[src/rtl/instruction_loader.sv]
// instruction_loader
//   Write-side master for instruction_memory. Collects bytes from the debug UART
//   receiver over a valid/ready handshake, packs them MSB-first into instruction
//   words and writes each completed word into the memory. A load starts on
//   i_start. It ends on the HALT word (o_load_done) or when the memory is full
//   (o_load_error).
//
// Ports
//   i_clk, i_reset           clock (rising edge) and asynchronous active-low reset
//   i_start                  single-cycle request to begin a load
//   i_byte, i_byte_valid     incoming byte and its valid flag
//   o_byte_ready             byte accepted on an edge where valid and ready are both 1
//   o_clear_mem              single-cycle clear pulse to instruction_memory
//   o_instruction_write      single-cycle write strobe to instruction_memory
//   o_instruction            assembled word; holds its value between strobes
//   o_word_count             words written in this load, HALT included
//   o_load_done              level: the load ended on the HALT word
//   o_load_error             level: the memory filled up without a HALT word
module instruction_loader #(
    parameter int unsigned WORD_SIZE_IN_BYTES = 4,
    parameter int unsigned MEM_SIZE_IN_WORDS  = 10,
    parameter logic [WORD_SIZE_IN_BYTES*8-1:0] HALT_INSTRUCTION =
        {{(WORD_SIZE_IN_BYTES*8-1){1'b0}}, 1'b1}
) (
    input  logic                                       i_clk,
    input  logic                                       i_reset,
    input  logic                                       i_start,
    input  logic [7:0]                                 i_byte,
    input  logic                                       i_byte_valid,
    output logic                                       o_byte_ready,
    output logic                                       o_clear_mem,
    output logic                                       o_instruction_write,
    output logic [WORD_SIZE_IN_BYTES*8-1:0]            o_instruction,
    output logic [$clog2(MEM_SIZE_IN_WORDS+1)-1:0]     o_word_count,
    output logic                                       o_load_done,
    output logic                                       o_load_error
);

    localparam int unsigned WORD_W = WORD_SIZE_IN_BYTES * 8;
    localparam int unsigned CNT_W  = $clog2(MEM_SIZE_IN_WORDS + 1);
    localparam int unsigned IDX_W  = (WORD_SIZE_IN_BYTES > 1) ? $clog2(WORD_SIZE_IN_BYTES) : 1;

    typedef enum logic [2:0] {
        StIdle,
        StClear,
        StReceive,
        StWrite,
        StDone,
        StError
    } state_e;

    state_e             state;
    logic [IDX_W-1:0]   byte_idx;
    logic [WORD_W-1:0]  word_buf;

    logic [WORD_W-1:0]  word_next;
    logic [CNT_W-1:0]   count_next;
    logic               last_byte;
    logic               accept;

    always_comb begin
        word_next = word_buf;
        // First byte of a word lands in the top byte lane.
        word_next[(WORD_SIZE_IN_BYTES - 1 - int'(byte_idx)) * 8 +: 8] = i_byte;
        count_next = o_word_count + CNT_W'(1);
        last_byte  = (byte_idx == IDX_W'(WORD_SIZE_IN_BYTES - 1));
        accept     = i_byte_valid && o_byte_ready;
    end

    // All outputs are registered: each one is set on the edge that enters the
    // state in which it must be visible.
    always_ff @(posedge i_clk or negedge i_reset) begin
        if (!i_reset) begin
            state               <= StIdle;
            byte_idx            <= '0;
            word_buf            <= '0;
            o_byte_ready        <= 1'b0;
            o_clear_mem         <= 1'b0;
            o_instruction_write <= 1'b0;
            o_instruction       <= '0;
            o_word_count        <= '0;
            o_load_done         <= 1'b0;
            o_load_error        <= 1'b0;
        end else begin
            o_clear_mem         <= 1'b0;
            o_instruction_write <= 1'b0;

            unique case (state)
                StIdle, StDone, StError: begin
                    o_byte_ready <= 1'b0;
                    if (i_start) begin
                        state        <= StClear;
                        o_clear_mem  <= 1'b1;
                        o_word_count <= '0;
                        byte_idx     <= '0;
                        o_load_done  <= 1'b0;
                        o_load_error <= 1'b0;
                    end
                end

                StClear: begin
                    state        <= StReceive;
                    o_byte_ready <= 1'b1;
                end

                StReceive: begin
                    if (accept) begin
                        word_buf <= word_next;
                        if (last_byte) begin
                            byte_idx            <= '0;
                            state               <= StWrite;
                            o_byte_ready        <= 1'b0;
                            o_instruction_write <= 1'b1;
                            o_instruction       <= word_next;
                        end else begin
                            byte_idx <= byte_idx + IDX_W'(1);
                        end
                    end
                end

                StWrite: begin
                    o_word_count <= count_next;
                    // HALT takes priority, so a HALT in the last slot is a clean finish.
                    if (o_instruction == HALT_INSTRUCTION) begin
                        state       <= StDone;
                        o_load_done <= 1'b1;
                    end else if (count_next == CNT_W'(MEM_SIZE_IN_WORDS)) begin
                        state        <= StError;
                        o_load_error <= 1'b1;
                    end else begin
                        state        <= StReceive;
                        o_byte_ready <= 1'b1;
                    end
                end

                default: begin
                    state        <= StIdle;
                    o_byte_ready <= 1'b0;
                end
            endcase
        end
    end

endmodule

[config.mk]
export PLATFORM = asap7
export DESIGN_NAME = instruction_loader
export DESIGN_NICKNAME = d
export VERILOG_FILES = /design/src/rtl/instruction_loader.sv
export SDC_FILE = /design/constraint.sdc
export NUM_CORES = 1
export LEC_CHECK = 0
export ABC_AREA = 1
export CORE_UTILIZATION = 35
export CORNER = TC
export DETAILED_ROUTE_END_ITERATION = 16
export DONT_BUFFER_PORTS = 1
export GPL_ROUTABILITY_DRIVEN = 0
export PLACE_DENSITY = 0.53
export SKIP_CTS_REPAIR_TIMING = 1
export SYNTH_ARGS = -nofsm -noshare
export SYNTH_HDL_FRONTEND = slang
export SYNTH_SLANG_ARGS = --single-unit
[constraint.sdc]
# times in ps, capacitances in fF
create_clock -name i_clk -period 280 [get_ports i_clk]
set_input_delay 14 -clock i_clk [delete_from_list [all_inputs] [get_ports i_clk]]
set_output_delay 14 -clock i_clk [all_outputs]
set_load 1 [all_outputs]
# Word level (Yosys, flattened, before mapping)
# Cells that the tools add are included.
# Widths: inputs -> output; s select.
op_classes:
  n_eq_ne: 15
  mux: 29
  addsub: 4
  n_reduce_logical: 13
  shifts: 2
op_table:
  columns: ["op", "n"]
  rows:
  - ["$neg 32->34", 1]
  - ["$shift 8x34->32 const A", 1]
  - ["$shiftx 8x34->32", 1]
  - ["$bwmux 32", 1]
  - ["$eq 32x1->1 const B", 1]
  - ["$mux 3", 5]
  - ["$ne 2x2->1 const B", 7]
  - ["$mux 1", 13]
  - ["$pmux 3 s4", 1]
  - ["$reduce_and 3->1", 4]
  - ["$pmux 4 s2", 1]
  - ["$reduce_and 4->1", 2]
  - ["$eq 3x2->1 const B", 2]
  - ["$eq 3x3->1 const B", 2]
  - ["$mux 2", 3]
  - ["$add 4x1->4 const B", 1]
  - ["$eq 4x4->1 const B", 1]
  - ["$mux 4", 1]
  - ["$pmux 1 s2", 2]
  - ["$pmux 2 s2", 1]
  - ["$reduce_and 2->1", 2]
  - ["$reduce_bool 2->1", 2]
  - ["$eq 3x1->1 const B", 1]
  - ["$logic_not 3->1", 1]
  - ["6 further kinds", 6]
totals:
  ff_bits: 78
  wordCells: 73
  output_inout_bits: 41
  in_bits: 12

# Longest topological paths before layout
depth:
  ltp_word: 5
  depth_mapped: 8
  depth_no_buf: 8

# Worst setup path after synthesis
# OpenSTA, ideal clock, no wires.
synth_timing:
  path_kind: "reg-to-reg"
  startpoint: "register byte_idx[1]"
  endpoint: "register o_instruction[11]"
  arrival_time_ps: 246.9
  path_slack_ps: 14.3
  period_less_slack_ps: 265.7
  path_buffers: 2
  required_ps: 261.2
  stages_incl_launch_ff: 9
  setup_time_ps: 18.8
  path_cell_list: "DFFASRHQNx1 INVx2 NAND2x1 OR3x1 OR2x2 BUFx12f BUFx12f NOR2x1 AO21x2"
synth_between:
  elab_chain_len: 4
  word_cells_on_any_way: 7
  cone_classes: "2 x add/sub; 1 x eq/ne; 2 x shift; 1 x mux; 1 x reduce/logical"
synth_lines:
  columns: ["item", "line", "rtl"]
  rows:
  - ["start, declared", "53", "logic [IDX_W-1:0] byte_idx;"]
  - ["start signal, assigned", "116", "byte_idx <= byte_idx + IDX_W'(1);"]
  - ["$sub 2x2->3", "64", "word_next[(WORD_SIZE_IN_BYTES - 1 - int'(byte_idx)) * 8 +: 8] = i_byte;"]
  - ["$neg 32->34", "64", null]
  - ["$shiftx 8x34->32 / $shift 8x34->32 (equally long branches)", "64", null]
  - ["$bwmux 32", "64", null]
  - ["end signal, assigned", "114", "o_instruction <= word_next;"]
  - ["end, declared", "33", "output logic [WORD_SIZE_IN_BYTES*8-1:0] o_instruction,"]
# Several ways; a longest one is shown, not always the timed one.
# A chain may end at the register's enable or synchronous reset.

# Final worst setup path
layout_timing:
  startpoint: "register byte_idx[0]"
  endpoint: "register o_instruction[28]"
# Same word-level chain as after synthesis.

==> results_dict.tcl <==
set metrics [dict create \
    status "finished, final reports clean" \
    start_util_pct 35.5 \
    synth-xor-area-share_pct 0.290 \
    routed_via_density 6.01 \
    cts_tree "built" \
    vias 3507 \
    maxCapViolations 0 \
    cts.sinks 70 \
    leakage_nw 43.9 \
    drt_iter0_drc 91 \
    wirelength_mm 1.06 \
    setup.worst_path.start "byte_idx[0]$_DFFE_PN0P_" \
    pin_count 53 \
    insertion_delay_ps 62 \
    synth_comb_area_leader "simple AND/OR/NAND/NOR gates" \
    finalPower_mw 1.42 \
    die_w_um 14.6 \
    synthCells 383 \
    syn2layout_area_growth_pct 15.8 \
    first_pass_iters 2 \
    yosys.area_share.adder_pct 0 \
    ff2ff_path_depth 7 \
    fin_nets 500 \
    clockBufferDepth 2 \
    r2r-start "byte_idx[0]$_DFFE_PN0P_" \
    antenna_left 0 \
    avgSynthCellArea_um2 0.144 \
    drc 0 \
    std_cell_rows 46 \
    setup_viol_count_final 0 \
    drive_above_1_share_pct 27.0 \
    relSlewSlack_pct 58.1 \
    r2r-end "o_instruction[28]$_DFFE_PN0P_" \
    clkTransAtPathRegs_ps 22 \
    synth_seq_cells 70 \
    fin_cells 584 \
    worst_ep_arrival_time_ps 319 \
    die_h_um 14.6 \
    peakVddDrop_mv 3.50 \
    cp.required_ps 325 \
    drv_slew 0 \
    insertedDiodeCount 0 \
    synth-async-reset-ratio_pct 100 \
    dp_cells 534 \
    yosys.area_share.simple_pct 23.5 \
    dp_hpwl_um 733 \
    hp-class "in -> reg" \
    synth-main-ff-cell "DFFASRHQNx1" \
    worstSetupPathType "reg -> reg" \
    postPlaceCellArea_um2 59.5 \
    cts_buffers 9 \
    r2r_slack_ps 7 \
    worstHoldPathCells 6 \
    cp-end-kind "flop" \
    die_area_um2 212 \
    hold_violations 0 \
    timing.fmax_ghz 3.66 \
    core_region_area_um2 156 \
    routedWlPerCell_um 1.82 \
    design_area_um2 64.0 \
    fin_crit_sh_pct 97.6 \
    skew_ps 3.86 \
    grt_max_degree 71 \
    yosysWarnings 1 \
    fin_crit_ps 273 \
    cts_root_buffer "BUFx4" \
    rsz0062_at_grt "false" \
    worst_pin_slew_ps 134 \
    critPathCapture "o_instruction[28]$_DFFE_PN0P_" \
    htree_levels 3 \
    grt_pass1_vias 3082 \
    p_per_area_nw_per_um2 22200 \
    tns_ps 0 \
    synthDistinctLibCells 30 \
    grt.overflow.total 0 \
    track_usage_pct 6.35 \
    portBuffers 0 \
    start_kind "flop" \
    synth_compound_area_share_pct 19.3 \
    grt_pass1_wl_mm 1.66 \
    path_max_fanout 41 \
    synthesis.area_um2 55.3 \
    seq_area_frac_synth_pct 48.0 \
]
area by class of cell:
cell class / count / area (µm²)
Clock buffer: 15 / 1.69
Inverter: 55 / 2.49
Multi-Input combinational cell: 241 / 23.8
Timing Repair Buffer: 41 / 3.69
Tap cell: 92 / 2.68
Sequential cell: 70 / 26.5
Tie cell: 70 / 3.06
Fill cell: 807 / 91.6
power by group:
part	switching (mW)	internal, mW	total [mW]
logic	0.358	0.260	0.619
clock network	0.0989	0.107	0.206
registers	0.108	0.489	0.597
registers in the layout, indices dropped and copies added (netlist names):
register,count
byte_idx,2
o_byte_ready,1
o_clear_mem,1
o_instruction,32
o_instruction_write,1
o_load_done,1
o_load_error,1
o_word_count,4
state,3
word_buf,24
per-layer routing:
metal	vias to the layer above	routed length (µm)	global-route usage [%]
M5	0	40	2.64
M6	0	0	0
M1	1335	-	-
M3	132	483	11.3
M7	-	0	0
M2	2005	465	15.5
M4	35	72	1.92
per-stage QoR:
stage          hold WS, ps  worst slack (ps)  utilization (%)
2_1_floorplan        -7.16              14.3                -
3_3_place_gp         -5.24              20.4             38.3
3_5_place_dp         -5.29              17.8             38.3
4_1_cts              -77.1              11.7             39.3
5_1_grt               5.29             0.587             41.1
6_report              6.09              6.78             41.1
Yosys cell counts (3+ instances only):
master	instances	area share, %
OA21x2	8	1.5
NOR2x2	8	2.1
NAND2x1	37	5.9
BUFx12f	4	1.9
INVx2	4	0.42
NOR2x1	56	8.9
AND2x2	29	4.6
BUFx6f	4	1.1
AOI21x1	37	7.8
AO21x1	25	4.0
AO32x1	3	0.63
INVx1	50	4.0
OAI21x1	4	0.84
AO21x2	21	3.9
BUFx3	4	0.63
DFFASRHQNx1	70	48
logic make-up after synthesis:
family                 after synthesis
XOR/XNOR                             1
buffers and inverters               71
AND/OR/NAND/NOR                    140
AO/OA/AOI/OAI                      100
flip-flops                          70
other                                1
cells in the final DEF (no fill, tap or decap), drive strengths merged:
cell and count:
AND2 29, AND3 2, AND4 1, AO21 46, AO31 1, AO32 3, AOI21 37, BUF 56
DFFASRHQN 70, INV 55, NAND2 39, NAND3 2, NOR2 64, OA21 8, OAI21 4, OAI22 1
OR2 1, OR3 2, TIEHI 70, XOR2 1
worst min path at each step:
stage / start / to / slack, ps
6_report: i_byte_valid / o_byte_ready$_DFFE_PN0P_ / 6
5_1_grt: i_byte_valid / o_byte_ready$_DFFE_PN0P_ / 5
4_1_cts: i_reset / o_instruction[1]$_DFFE_PN0P_ / -77
3_5_place_dp: i_reset / o_instruction[1]$_DFFE_PN0P_ / -5
2_1_floorplan: i_reset / byte_idx[0]$_DFFE_PN0P_ / -7
3_3_place_gp: i_reset / o_instruction[1]$_DFFE_PN0P_ / -5
critical path, cell delays in order, from the launching register on:
cell and delay, ps:
DFFASRHQNx1 79, INVx3 24, NAND2x1 12, OR3x1 31
OR2x2 31, BUFx24 35, NOR2x1 16, AO21x2 18
Note: power is estimated with default switching activity, not from simulation.
